### src/rtl/control_sequencer.sv
// Hardwired multicycle control unit for the single-bus datapath: fetches via
// PC/MAR/MDR/IR and sequences three-operand register ALU instructions.
module control_sequencer #(
  parameter logic [4:0] NOP_OP     = 5'h1A,
  parameter logic [4:0] HALT_OP    = 5'h1B,
  parameter logic [4:0] ALU_MAX_OP = 5'h0C
) (
  input  logic        clock,
  input  logic        clear_n,
  input  logic        start,
  input  logic        stop,
  input  logic        mem_ready,
  input  logic [31:0] ir,
  output logic        PCout,
  output logic        Zlowout,
  output logic        MDRout,
  output logic        MARin,
  output logic        Zin,
  output logic        PCin,
  output logic        MDRin,
  output logic        IRin,
  output logic        Yin,
  output logic        IncPC,
  output logic        Read,
  output logic        reg_out,
  output logic [3:0]  reg_out_sel,
  output logic        reg_in,
  output logic [3:0]  reg_in_sel,
  output logic [4:0]  alu_op,
  output logic        running,
  output logic        halted,
  output logic        illegal_op
);

  typedef enum logic [2:0] {
    S_IDLE, S_T0, S_T1, S_T2, S_T3, S_T4, S_T5, S_HALT
  } state_e;

  state_e state_q, state_d;
  logic   first_t1_q, first_t1_d;

  logic [4:0] opcode;
  logic [3:0] ra, rb, rc;
  logic       is_alu, is_halt, is_nop, is_illegal;
  logic       unused_ir;

  assign opcode    = ir[31:27];
  assign ra        = ir[26:23];
  assign rb        = ir[22:19];
  assign rc        = ir[18:15];
  assign unused_ir = ^ir[14:0];

  assign is_alu     = (opcode <= ALU_MAX_OP);
  assign is_halt    = (opcode == HALT_OP);
  assign is_nop     = (opcode == NOP_OP);
  assign is_illegal = !(is_alu || is_halt || is_nop);

  // NOTE: sequential state uses non-blocking assignments so every flop samples
  // the pre-edge values of its peers; blocking here would create ordering races.
  always_ff @(posedge clock or negedge clear_n) begin
    if (!clear_n) begin
      state_q    <= S_IDLE;
      first_t1_q <= 1'b0;
    end else begin
      state_q    <= state_d;
      first_t1_q <= first_t1_d;
    end
  end

  // Next-state logic; stop is only honoured at an instruction boundary.
  always_comb begin
    // NOTE: defaults first so no path leaves a variable unassigned (no latches).
    state_d    = state_q;
    first_t1_d = 1'b0;
    unique case (state_q)
      S_IDLE: if (start) state_d = S_T0;
      S_T0: begin
        state_d    = S_T1;
        first_t1_d = 1'b1;
      end
      S_T1: if (mem_ready) state_d = S_T2;
      S_T2: state_d = S_T3;
      S_T3: begin
        if (is_alu)       state_d = S_T4;
        else if (is_halt) state_d = S_HALT;
        else              state_d = stop ? S_IDLE : S_T0;
      end
      S_T4: state_d = S_T5;
      S_T5: state_d = stop ? S_IDLE : S_T0;
      S_HALT: state_d = S_HALT;
      default: state_d = S_IDLE;
    endcase
  end

  // Moore output decode: only one bus driver is ever enabled per state.
  always_comb begin
    PCout       = 1'b0;
    Zlowout     = 1'b0;
    MDRout      = 1'b0;
    MARin       = 1'b0;
    Zin         = 1'b0;
    PCin        = 1'b0;
    MDRin       = 1'b0;
    IRin        = 1'b0;
    Yin         = 1'b0;
    IncPC       = 1'b0;
    Read        = 1'b0;
    reg_out     = 1'b0;
    reg_out_sel = 4'd0;
    reg_in      = 1'b0;
    reg_in_sel  = 4'd0;
    alu_op      = 5'd0;
    illegal_op  = 1'b0;
    running     = (state_q != S_IDLE) && (state_q != S_HALT);
    halted      = (state_q == S_HALT);
    unique case (state_q)
      S_T0: begin
        PCout = 1'b1;
        MARin = 1'b1;
        IncPC = 1'b1;
        Zin   = 1'b1;
      end
      S_T1: begin
        Read  = 1'b1;
        MDRin = 1'b1;
        // PC write-back only once, however long memory stalls.
        Zlowout = first_t1_q;
        PCin    = first_t1_q;
      end
      S_T2: begin
        MDRout = 1'b1;
        IRin   = 1'b1;
      end
      S_T3: begin
        if (is_alu) begin
          reg_out     = 1'b1;
          reg_out_sel = rb;
          Yin         = 1'b1;
        end
        illegal_op = is_illegal;
      end
      S_T4: begin
        reg_out     = 1'b1;
        reg_out_sel = rc;
        Zin         = 1'b1;
        alu_op      = opcode;
      end
      S_T5: begin
        Zlowout    = 1'b1;
        reg_in     = 1'b1;
        reg_in_sel = ra;
      end
      default: ;
    endcase
  end

endmodule

### config.mk
export PLATFORM = asap7
export DESIGN_NAME = control_sequencer
export DESIGN_NICKNAME = d
export VERILOG_FILES = /design/src/rtl/control_sequencer.sv
export SDC_FILE = /design/constraint.sdc
export NUM_CORES = 1
export LEC_CHECK = 0
export ABC_CLOCK_PERIOD_IN_PS = 420
export BUFFER_PORTS_ARGS = -buffer_cell BUFx2_ASAP7_75t_R
export CORE_UTILIZATION = 39
export CORNER = TC
export CTS_BUF_LIST = BUFx4_ASAP7_75t_R
export CTS_CLUSTER_DIAMETER = 50
export DETAILED_ROUTE_END_ITERATION = 12
export GPL_ROUTABILITY_DRIVEN = 0
export HOLD_SLACK_MARGIN = 12.0
export MAX_ROUTING_LAYER = M5
export PLACE_DENSITY_LB_ADDON = 0.1
export SLEW_MARGIN = 25
export SYNTH_ARGS = -nofsm -noshare
export SYNTH_HDL_FRONTEND = slang
export SYNTH_SLANG_ARGS = --single-unit
export TNS_END_PERCENT = 10
### constraint.sdc
# times in ps, capacitances in fF
create_clock -name clock -period 420 [get_ports clock]
set_input_delay 63 -clock clock [delete_from_list [all_inputs] [get_ports clock]]
set_output_delay 63 -clock clock [all_outputs]
set_load 5 [all_outputs]
### asap7_excerpts/config.mk
# From asap7/config.mk (excerpt)
# The design's config.mk overrides what is set with ?=.
export DONT_USE_CELLS          = *x1p*_ASAP7* *xp*_ASAP7*
export DONT_USE_CELLS          += SDF* ICG*
export MIN_ROUTING_LAYER       ?= M2
export MIN_CLK_ROUTING_LAYER   ?= M4
export MAX_ROUTING_LAYER       ?= M7
### asap7_excerpts/tech.lef
# From asap7/lef/asap7_tech_1x_201209.lef (excerpt)
LAYER M1
  TYPE ROUTING ;
  DIRECTION VERTICAL ;
  PITCH 0.036 ;
  WIDTH 0.018 ;
END M1
LAYER M2
  TYPE ROUTING ;
  DIRECTION HORIZONTAL ;
  WIDTH 0.018 ;
  PITCH 0.045 0.036 ;
END M2
LAYER M3
  TYPE ROUTING ;
  DIRECTION VERTICAL ;
  PITCH 0.036 ;
  WIDTH 0.018 ;
END M3
LAYER M4
  TYPE ROUTING ;
  DIRECTION HORIZONTAL ;
  PITCH 0.048 ;
  WIDTH 0.024 ;
END M4
LAYER M5
  TYPE ROUTING ;
  DIRECTION VERTICAL ;
  PITCH 0.048 ;
  WIDTH 0.024 ;
END M5
LAYER M6
  TYPE ROUTING ;
  DIRECTION HORIZONTAL ;
  PITCH 0.064 ;
  WIDTH 0.032 ;
END M6
LAYER M7
  TYPE ROUTING ;
  DIRECTION VERTICAL ;
  PITCH 0.064 ;
  WIDTH 0.032 ;
  TYPE ROUTING ;
  DIRECTION VERTICAL ;
END M7
# From asap7/lef/asap7sc7p5t_28_R_1x_220121a.lef (excerpt)
SITE asap7sc7p5t
  CLASS CORE ;
  SIZE 0.054 BY 0.270 ;
END asap7sc7p5t
### asap7_excerpts/setRC.tcl
# From asap7/setRC.tcl (excerpt)
# Resistance in kohm and capacitance in fF, per um of wire. Final timing uses extracted values instead.
set_layer_rc -layer M2 -resistance 4.62311E-02 -capacitance 1.84542E-01
set_layer_rc -layer M3 -resistance 3.63251E-02 -capacitance 1.53955E-01
set_layer_rc -layer M4 -resistance 2.03083E-02 -capacitance 1.89434E-01
set_layer_rc -layer M5 -resistance 1.93005E-02 -capacitance 1.71593E-01
set_layer_rc -layer M6 -resistance 1.18619E-02 -capacitance 1.76146E-01
set_layer_rc -layer M7 -resistance 1.25311E-02 -capacitance 1.47030E-01
set_wire_rc -signal -resistance 3.23151E-02 -capacitance 1.73323E-01
set_wire_rc -clock -resistance 5.13971E-02 -capacitance 1.44549E-01
### asap7_excerpts/cells.lib
/* An excerpt, not the whole library; the values are those that the flow read. Cells: for some kinds
   of gate, the type with the most instances after synthesis of run 1. It also covers part of the
   worst setup path after synthesis of run 1. Some of that path's arcs have their delay table, in
   full. All files have the units and conditions of the first. Everything else is left out. */
/* asap7/lib/NLDM/asap7sc7p5t_INVBUF_RVT_TT_nldm_220122.lib.gz */
library (asap7sc7p5t_INVBUF_RVT_TT_nldm_211120) {
  delay_model : table_lookup;
  capacitive_load_unit (1,ff);
  leakage_power_unit : "1pW";
  time_unit : "1ps";
  voltage_unit : "1V";
  input_threshold_pct_fall : 50;
  input_threshold_pct_rise : 50;
  nom_temperature : 25;
  nom_voltage : 0.7;
  output_threshold_pct_fall : 50;
  output_threshold_pct_rise : 50;
  slew_lower_threshold_pct_fall : 10;
  slew_lower_threshold_pct_rise : 10;
  slew_upper_threshold_pct_fall : 90;
  slew_upper_threshold_pct_rise : 90;
  operating_conditions (PVT_0P7V_25C) {
    process : 1;
    temperature : 25;
    voltage : 0.7;
  }
  lu_table_template (delay_template_7x7_x1) {
    variable_1 : input_net_transition;
    variable_2 : total_output_net_capacitance;
  }
  cell (BUFx2_ASAP7_75t_R) {
    area : 0.0729;
    leakage_power () {
      value : 136.426;
    }
    pin (Y) {
      direction : output;
      function : "A";
      timing () {
        related_pin : "A";
        timing_sense : positive_unate;
        timing_type : combinational;
        cell_rise (delay_template_7x7_x1) {
          index_1 ("5, 10, 20, 40, 80, 160, 320");
          index_2 ("1.44, 2.88, 5.76, 11.52, 23.04, 46.08, 92.16");
          values ( \
            "17.1391, 20.4947, 26.5415, 38.1179, 60.9729, 106.576, 197.685", \
            "18.9382, 22.2233, 28.3809, 39.8884, 62.7182, 108.327, 199.436", \
            "22.2077, 25.515, 31.5351, 43.0399, 65.9169, 111.526, 202.637", \
            "27.6291, 31.04, 37.1229, 48.6769, 71.4952, 117.088, 208.215", \
            "34.9755, 38.488, 44.615, 56.2311, 79.1033, 124.755, 215.846", \
            "44.65, 48.4698, 54.6971, 66.3408, 89.2373, 135.164, 226.117", \
            "56.8816, 61.3067, 67.9985, 79.7046, 102.412, 148.057, 239.265" \
          );
        }
      }
    }
    pin (A) {
      direction : input;
      capacitance : 0.534279;
    }
  }
  cell (INVx1_ASAP7_75t_R) {
    area : 0.04374;
    leakage_power () {
      value : 51.1588;
    }
    pin (Y) {
      direction : output;
      function : "!A";
    }
    pin (A) {
      direction : input;
      capacitance : 0.619928;
    }
  }
}
/* asap7/lib/NLDM/asap7sc7p5t_SEQ_RVT_TT_nldm_220123.lib */
library (asap7sc7p5t_SEQ_RVT_TT_nldm_220123) {
  lu_table_template (delay_template_7x7) {
    variable_1 : input_net_transition;
    variable_2 : total_output_net_capacitance;
  }
  cell (DFFASRHQNx1_ASAP7_75t_R) {
    area : 0.37908;
    pin (QN) {
      direction : output;
      function : "IQN";
      timing () {
        related_pin : "CLK";
        timing_sense : non_unate;
        timing_type : rising_edge;
        cell_rise (delay_template_7x7) {
          index_1 ("5, 10, 20, 40, 80, 160, 320");
          index_2 ("0.72, 1.44, 2.88, 5.76, 11.52, 23.04, 46.08");
          values ( \
            "51.286, 56.4726, 65.0016, 79.1087, 103.387, 149.391, 240.437", \
            "53.0107, 58.1956, 66.7304, 80.8384, 105.117, 151.12, 242.151", \
            "56.3661, 61.5683, 70.0939, 84.197, 108.496, 154.343, 245.679", \
            "61.9452, 67.1315, 75.668, 89.7751, 114.05, 160.054, 251.087", \
            "69.8395, 75.034, 83.5705, 97.6775, 121.97, 167.944, 259.157", \
            "80.5917, 85.7686, 94.3048, 108.414, 132.658, 178.637, 269.669", \
            "94.6007, 99.7828, 108.309, 122.414, 146.703, 192.672, 283.54" \
          );
        }
      }
    }
    pin (CLK) {
      direction : input;
      capacitance : 0.462899;
    }
    pin (D) {
      direction : input;
      capacitance : 0.561679;
    }
    pin (RESETN) {
      direction : input;
      capacitance : 0.73979;
    }
    pin (SETN) {
      direction : input;
      capacitance : 1.07945;
    }
    ff (IQN,IQNN) {
      clear : "!SETN";
      clocked_on : "CLK";
      next_state : "!D";
      preset : "!RESETN";
    }
  }
}
/* asap7/lib/NLDM/asap7sc7p5t_SIMPLE_RVT_TT_nldm_211120.lib.gz */
library (asap7sc7p5t_SIMPLE_RVT_TT_nldm_211120) {
  lu_table_template (delay_template_7x7_x1) {
    variable_1 : input_net_transition;
    variable_2 : total_output_net_capacitance;
  }
  cell (AND2x2_ASAP7_75t_R) {
    area : 0.08748;
    leakage_power () {
      value : 149.786;
    }
    pin (Y) {
      direction : output;
      function : "(A * B)";
    }
    pin (A) {
      direction : input;
      capacitance : 0.483326;
    }
    pin (B) {
      direction : input;
      capacitance : 0.526322;
    }
  }
  cell (AND3x1_ASAP7_75t_R) {
    area : 0.08748;
    pin (Y) {
      direction : output;
      function : "(A * B * C)";
      timing () {
        related_pin : "A";
        timing_sense : positive_unate;
        timing_type : combinational;
        cell_rise (delay_template_7x7_x1) {
          index_1 ("5, 10, 20, 40, 80, 160, 320");
          index_2 ("0.72, 1.44, 2.88, 5.76, 11.52, 23.04, 46.08");
          values ( \
            "21.9032, 25.6856, 32.1542, 43.9193, 66.7778, 112.209, 202.934", \
            "23.199, 27.0287, 33.423, 45.264, 68.1175, 113.545, 204.27", \
            "26.0651, 29.7847, 36.242, 48.0587, 70.9473, 116.391, 207.117", \
            "30.938, 34.7693, 41.3084, 53.1461, 75.9972, 121.454, 212.187", \
            "37.527, 41.366, 47.9587, 60.032, 83.1851, 128.678, 219.423", \
            "46.8281, 50.8046, 57.4809, 69.4922, 92.6312, 138.593, 229.408", \
            "59.5596, 63.9331, 70.9588, 83.0421, 106.127, 151.84, 243.007" \
          );
        }
      }
    }
    pin (A) {
      direction : input;
      capacitance : 0.589755;
    }
    pin (B) {
      direction : input;
      capacitance : 0.553015;
    }
    pin (C) {
      direction : input;
      capacitance : 0.55229;
    }
  }
}
* The excerpt's cells in the synthesized netlist of run 1 *
cells by type
  cell type                      count  total area (um^2)
  AND2x2                         10     0.875
  AND3x1                         9      0.787
  BUFx2                          5      0.364
  INVx1                          5      0.219
  DFFASRHQNx1                    4      1.516
  types not in the excerpt (17)  33     3.470
  all cells                      66     7.232

* Slew, load and delay along the worst setup path after synthesis of run 1 *
OpenSTA, ideal clock, no wires.

start of the path
  path kind = register -> output
  clock arrival at the launching flip-flop = 0.0 ps

arc by arc
  cell type    timing arc  edges         input transition (ps)  fanout  load capacitance (fF)  cell delay (ps)  arrival at the output (ps)
  DFFASRHQNx1  CLK to QN   rise to rise  0.0                    7       5.27                   75.0             75.0
  BUFx2        A to Y      rise to rise  59.2                   10      5.54                   40.3             115.2
  AND3x1       A to Y      rise to rise  29.0                   4       6.63                   53.8             169.1
  BUFx2        A to Y      rise to rise  62.6                   1       5.00                   39.7             208.8

end of the path
  arrival time = 208.8 ps
  data required time = 357.0 ps
  path slack = 148.2 ps

==> results.json, run 1 <==
{
  "fin_ws_ps": 74.8,
  "pwr-share-comb": 0.739,
  "synthAdderAreaFrac": 0,
  "synth_xor_xnor_area_share": 0,
  "regArea_um2": 1.52,
  "row_count": 15,
  "synth_area_per_cell_um2": 0.110,
  "ys.flop_type": "DFFASRHQNx1",
  "yosys.area_share.simple": 0.393,
  "maxSlewHeadroom": 0.702,
  "p_int_uw": 79.7,
  "fin_crit_ps": 345,
  "power.share.switching": 0.534,
  "hold_viol": 0,
  "arrival_ps": 282,
  "yosys-top-cells-count": "AND2x2, AND3x1, BUFx2, INVx1",
  "yosysTopAreaCell": "DFFASRHQNx1",
  "via_per_inst": 5.44,
  "crit_fanout": 8,
  "async_reset_ff_frac": 1.00,
  "drv_slew": 0,
  "status": "complete, no violations",
  "synthToLayoutAreaGrowth_pct": 59.7,
  "setup-tns-final_ps": 0,
  "initial_core_util": 0.419,
  "vdd_ir_drop_max_uv": 3220,
  "insertion_delay_ps": 44,
  "syn_area_um2": 7.23,
  "synth-compound-area-share": 0.224,
  "drive_gt1_frac": 0.655,
  "grt.total_usage": 0.0907,
  "clk_path_buf_depth": 2,
  "io_pins": 66,
  "cts_tree": "built",
  "cp-start-kind": "flip-flop",
  "grt_pass1_wl_um": 352,
  "fillers": 112,
  "core-area_um2": 17.3,
  "dr.first_iter.drc_count": 10,
  "worst_setup_path_end_kind": "primary output",
  "ys_warn_count": 1,
  "wl_um": 221,
  "multi_input_area_um2": 4.46,
  "drc": 0,
  "htree_levels": 1,
  "max_cap_viol_count": 0,
  "vias": 794,
  "synth_comb_area_leader": "simple AND/OR/NAND/NOR gates",
  "die_area_um2": 39.8,
  "dpl.hpwl_um": 187,
  "total_power_uw": 171,
  "synth_area_leaders": "DFFASRHQNx1, AND2x2, AND3x1",
  "cts_root_buf": "BUFx4",
  "detail-route-antenna-nets": 0,
  "grt_pass1_vias": 785,
  "yosysTopAreaCellShare": 0.210,
  "hold_class": "primary input to async pin",
  "power_density_nw_per_um2": 14800,
  "fmax_mhz": 2900,
  "synth_most_common_cell": "AND2x2",
  "die_width_um": 6.31,
  "period_share": 0.822,
  "gr-total-overflow": 0,
  "path_clk_slew_ps": 10,
  "switchingPower_uw": 91.4,
  "fin_worst_skew_ps": 0.746,
  "clock-sinks": 4,
  "route.detailed.wl_per_inst_um": 1.51,
  "drt-pass1-iter-count": 2,
  "clkPwrFrac": 0.103,
  "final_nets": 155,
  "crit_type": "flip-flop to primary output",
  "rsz0062_at_grt": "false",
  "cp.required_ps": 357,
  "synth_sequential_area_ratio": 0.210,
  "grt_max_degree": 17,
  "worst_pin_slew_ps": 95.5,
  "syn_inst": 66,
  "synth_seq_cells": 4,
  "synth_cell_type_count": 22,
  "seq_power_share": 0.158,
  "insertedDiodeCount": 0,
  "port_buffers": 50,
  "leakagePower_uw": 0.0105,
  "place_ws_ps": 124,
  "r2r_slack_ps": 204,
  "cts_setup_buffers": 0,
  "setup_viol": 0,
  "cts_inserted_buffers": 3,
  "die_y_um": 6.31
}
[through the flow]
step,hold slack (ps),area [um2],utilization,std cells
after global placement,57.6,11.2,0.646,142
final,26.3,11.5,0.668,146
after detailed placement,58.4,11.2,0.646,142
after CTS,25.7,11.5,0.668,146
after floorplan,41.8,7.36,-,69
after global routing,26.9,11.5,0.668,146
[final timing paths]
check                           start             end  cells past startpoint
min in group clock             ir[27]      state_q[2]                      3
max                        state_q[0]  reg_out_sel[0]                      4
min                           clear_n      first_t1_q                      2
max reg2reg                state_q[2]      state_q[0]                      4
max in group asynchronous     clear_n      state_q[1]                      2
min reg2reg                state_q[0]      state_q[2]                      1
[kinds of logic after synthesis]
| group | count (synthesis) |
|---|---|
| flops | 4 |
| buf+inv | 16 |
| simple gates | 30 |
| other cells | 1 |
| compound gates | 15 |
[power groups by stage]
stage	Clock (uW)	Sequential, uW	Combinational (uW)
finish	17.6	27.1	126
global route	18.6	27.6	131
CTS	17.7	27.1	127
detailed placement	0	27.3	127
global placement	0	27.0	126
floorplan	0	22.8	110
[cell usage in the layout (no fill, tap or decap), types with 3 or more instances in the layout]
cell type / instances
AND2x2: 10
AND3x1: 9
AO21x1: 4
AO32x1: 4
AOI21x1: 3
BUFx2: 51
BUFx4: 3
DFFASRHQNx1: 4
INVx1: 5
OR3x1: 3
TIEHIx1: 4
[worst max-delay path, stage by stage, from the launching register on]
cell and delay, ps:
DFFASRHQNx1 94, NOR2x1 46, AND2x2 37, AO32x1 31, BUFx2 28
[cell type report]
| type | count | share of cell area |
|---|---|---|
| Tie cell | 4 | 0.0152 |
| Inverter | 8 | 0.0354 |
| Clock buffer | 3 | 0.0265 |
| Tap cell | 30 | 0.0758 |
| Timing Repair Buffer | 52 | 0.330 |
| Multi-Input combinational cell | 45 | 0.386 |
| Sequential cell | 4 | 0.131 |
[per-layer routing]
metal  vias to the layer above  track usage  wire length (um)
M7                           -            -                 0
M6                           0            -                 0
M5                           0       0.0485                20
M4                          24       0.0268                21
M3                          61        0.127                94
M2                         390        0.142                86
M1                         319            -                 -
[sequential cells by signal, summed over array words and instances (netlist names)]
name,flops
state_q,3
first_t1_q,1
[repair_timing]
| action | 4_1_cts | 5_1_grt |
|---|---|---|
| endpoints found under the hold margin | 4 | 0 |
| resized for setup | 0 | 0 |
| hold buffers | 1 | 0 |
Power figures use the tool's default switching activity.
==> inputs of run 2 (changes only) <==
--- a/config.mk
+++ b/config.mk
@@ -5,9 +5,9 @@
 export SDC_FILE = /design/constraint.sdc
 export NUM_CORES = 1
 export LEC_CHECK = 0
-export ABC_CLOCK_PERIOD_IN_PS = 420
+export ABC_CLOCK_PERIOD_IN_PS = 280
 export BUFFER_PORTS_ARGS = -buffer_cell BUFx2_ASAP7_75t_R
-export CORE_UTILIZATION = 39
+export CORE_UTILIZATION = 33
 export CORNER = TC
 export CTS_BUF_LIST = BUFx4_ASAP7_75t_R
 export CTS_CLUSTER_DIAMETER = 50
==> constraint.sdc (replaced) <==
# times in ps, capacitances in fF
create_clock -name clock -period 280 [get_ports clock]
set_input_delay 42 -clock clock [delete_from_list [all_inputs] [get_ports clock]]
set_output_delay 42 -clock clock [all_outputs]
set_load 5 [all_outputs]
==> run 2 against run 1 <==
  * Critical endpoint unchanged
  * Final cell count rose by 6.8%
  * Critical path type unchanged
  * Clock power is 45% higher
  * First-iteration DRC count fell by 50%
  * Highest routed layer unchanged
  * Hold slack got worse by 5.4 ps
==> results.json, run 2 (synthesis gave the netlist of run 1 again) <==
{
  "initial_core_util": 0.339,
  "clock-sinks": 4,
  "crit_fanout": 15,
  "wl_um": 213,
  "regMostFlops": "state_q",
  "synthToLayoutAreaGrowth_pct": 73.0,
  "mostFrequentLayoutCells": "BUFx2, AND2x2, AND3x1",
  "core-area_um2": 21.3,
  "route.detailed.wl_per_inst_um": 1.37,
  "fmax_mhz": 3630,
  "fin_crit_ps": 276,
  "clkPwrFrac": 0.091,
  "grt_pass1_wl_um": 339,
  "rsz0062_at_grt": "true",
  "status": "complete, no violations",
  "m4WireLength_um": 28,
  "total_power_uw": 280,
  "power.share.switching": 0.505,
  "io_pins": 66,
  "dpl.hpwl_um": 175,
  "row_count": 17,
  "fin_worst_skew_ps": 0.834,
  "drv_slew": 0,
  "via_per_inst": 5.26,
  "worst_pin_slew_ps": 36.4,
  "leakagePower_uw": 0.0118,
  "die_area_um2": 44.6,
  "vdd_ir_drop_max_uv": 7220,
  "die_y_um": 6.68,
  "stdcell_area_um2": 12.5,
  "cts_root_buf": "BUFx4",
  "r2r_slack_ps": 71,
  "arrival_ps": 234,
  "dr_wl_m3_um": 88,
  "cp.required_ps": 238,
  "period_share": 0.984,
  "insertion_delay_ps": 44,
  "wl_m2_um": 80,
  "cp-start-kind": "flip-flop",
  "gr-total-overflow": 0,
  "p_int_uw": 139,
  "drive_gt1_frac": 0.697,
  "port_buffers": 50,
  "cts_tree": "built",
  "switchingPower_uw": 141,
  "largest_reg_flops": 3,
  "hold_class": "primary input to async pin",
  "final_nets": 161,
  "max_cap_viol_count": 0,
  "dpl_cell_area_um2": 11.5,
  "top_regs": "state_q: 3 flops, first_t1_q: 1 flops",
  "drc": 0,
  "dr.first_iter.drc_count": 5,
  "pwr-share-comb": 0.796,
  "crit_type": "flip-flop to primary output",
  "worst_setup_path_end_kind": "primary output",
  "drt-pass1-iter-count": 2,
  "layout_commonest_cell": "BUFx2",
  "power_density_nw_per_um2": 22400,
  "vias": 821,
  "grt_pass1_vias": 836,
  "htree_levels": 1,
  "maxSlewHeadroom": 0.886,
  "detail-route-antenna-nets": 0,
  "clk_path_buf_depth": 2,
  "cts_inserted_buffers": 3,
  "die_width_um": 6.68,
  "hold_viol": 0,
  "grt_max_degree": 16,
  "insertedDiodeCount": 0,
  "final_core_util": 0.587,
  "grt.total_usage": 0.0794,
  "seq_power_share": 0.113,
  "path_clk_slew_ps": 10,
  "setup_viol": 0
}
## run 2: changes by cell type in the layout (fill, tap and decap cells not counted)
| cell | change |
|---|---|
| BUFx3 | +3 |
| BUFx6f | +3 |
| AND3x1 | -2 |
| AND3x2 | +1 |
| AND3x4 | +1 |
| INVx1 | -1 |
| INVx2 | +1 |
## run 2: repair_timing
action	CTS	global route
resized for setup	3	4
hold buffers	2	0
setup endpoints to repair	19	10
hold endpoints to repair	4	0
setup buffers	3	0
## run 2: path summary, 6_finish.rpt
kind | from | end | depth (start not counted)
setup / recovery | state_q[1] | reg_out_sel[0] | 4
hold / removal | clear_n | state_q[0] | 3
setup reg to reg | state_q[2] | state_q[0] | 5
hold reg to reg | state_q[2] | first_t1_q | 2
max in group asynchronous | clear_n | state_q[2] | 3
min in group clock | ir[27] | state_q[0] | 3
## run 2: through the flow
| step | hold WS, ps | setup TNS [ps] | setup WS (ps) | cells |
|---|---|---|---|---|
| floorplan | 20.8 | 0 | 29.2 | 69 |
| detailed placement | 36.9 | 0 | 27.8 | 148 |
| CTS | 20.6 | 0 | 1.21 | 156 |
| global route | 21.0 | -12.8 | -2.69 | 156 |
| finish | 20.9 | 0 | 4.44 | 156 |
| global placement | 36.8 | 0 | 26.4 | 148 |
## run 2: layout make-up
type / instances / area [um2]
fill: 139 / 8.81
multi-input combinational: 45 / 4.59
tap: 34 / 0.991
inverter: 8 / 0.423
sequential: 4 / 1.52
tie: 4 / 0.175
timing repair buffer: 58 / 4.51
clock buffer: 3 / 0.306
## run 2: power groups by stage
stage	clock network (uW)	logic, uW	registers, uW
finish	25.5	223	31.6
CTS	25.6	219	31.0
detailed placement	0	194	40.3
global route	26.6	231	32.0
floorplan	0	165	34.2
global placement	0	194	40.3
## run 2: worst max-delay path, stage by stage (launching register included)
cell and delay (ps):
DFFASRHQNx1 67, BUFx6f 31, AND3x4 31, AO32x1 30, BUFx2 28
## run 2: metal layers
metal,GRT usage,vias to the layer above,part of all wire
M7,-,-,0
M6,-,0,0
M5,0.0408,0,0.070
M4,0.0214,18,0.13
M3,0.102,63,0.41
M2,0.139,409,0.38
M1,-,331,-
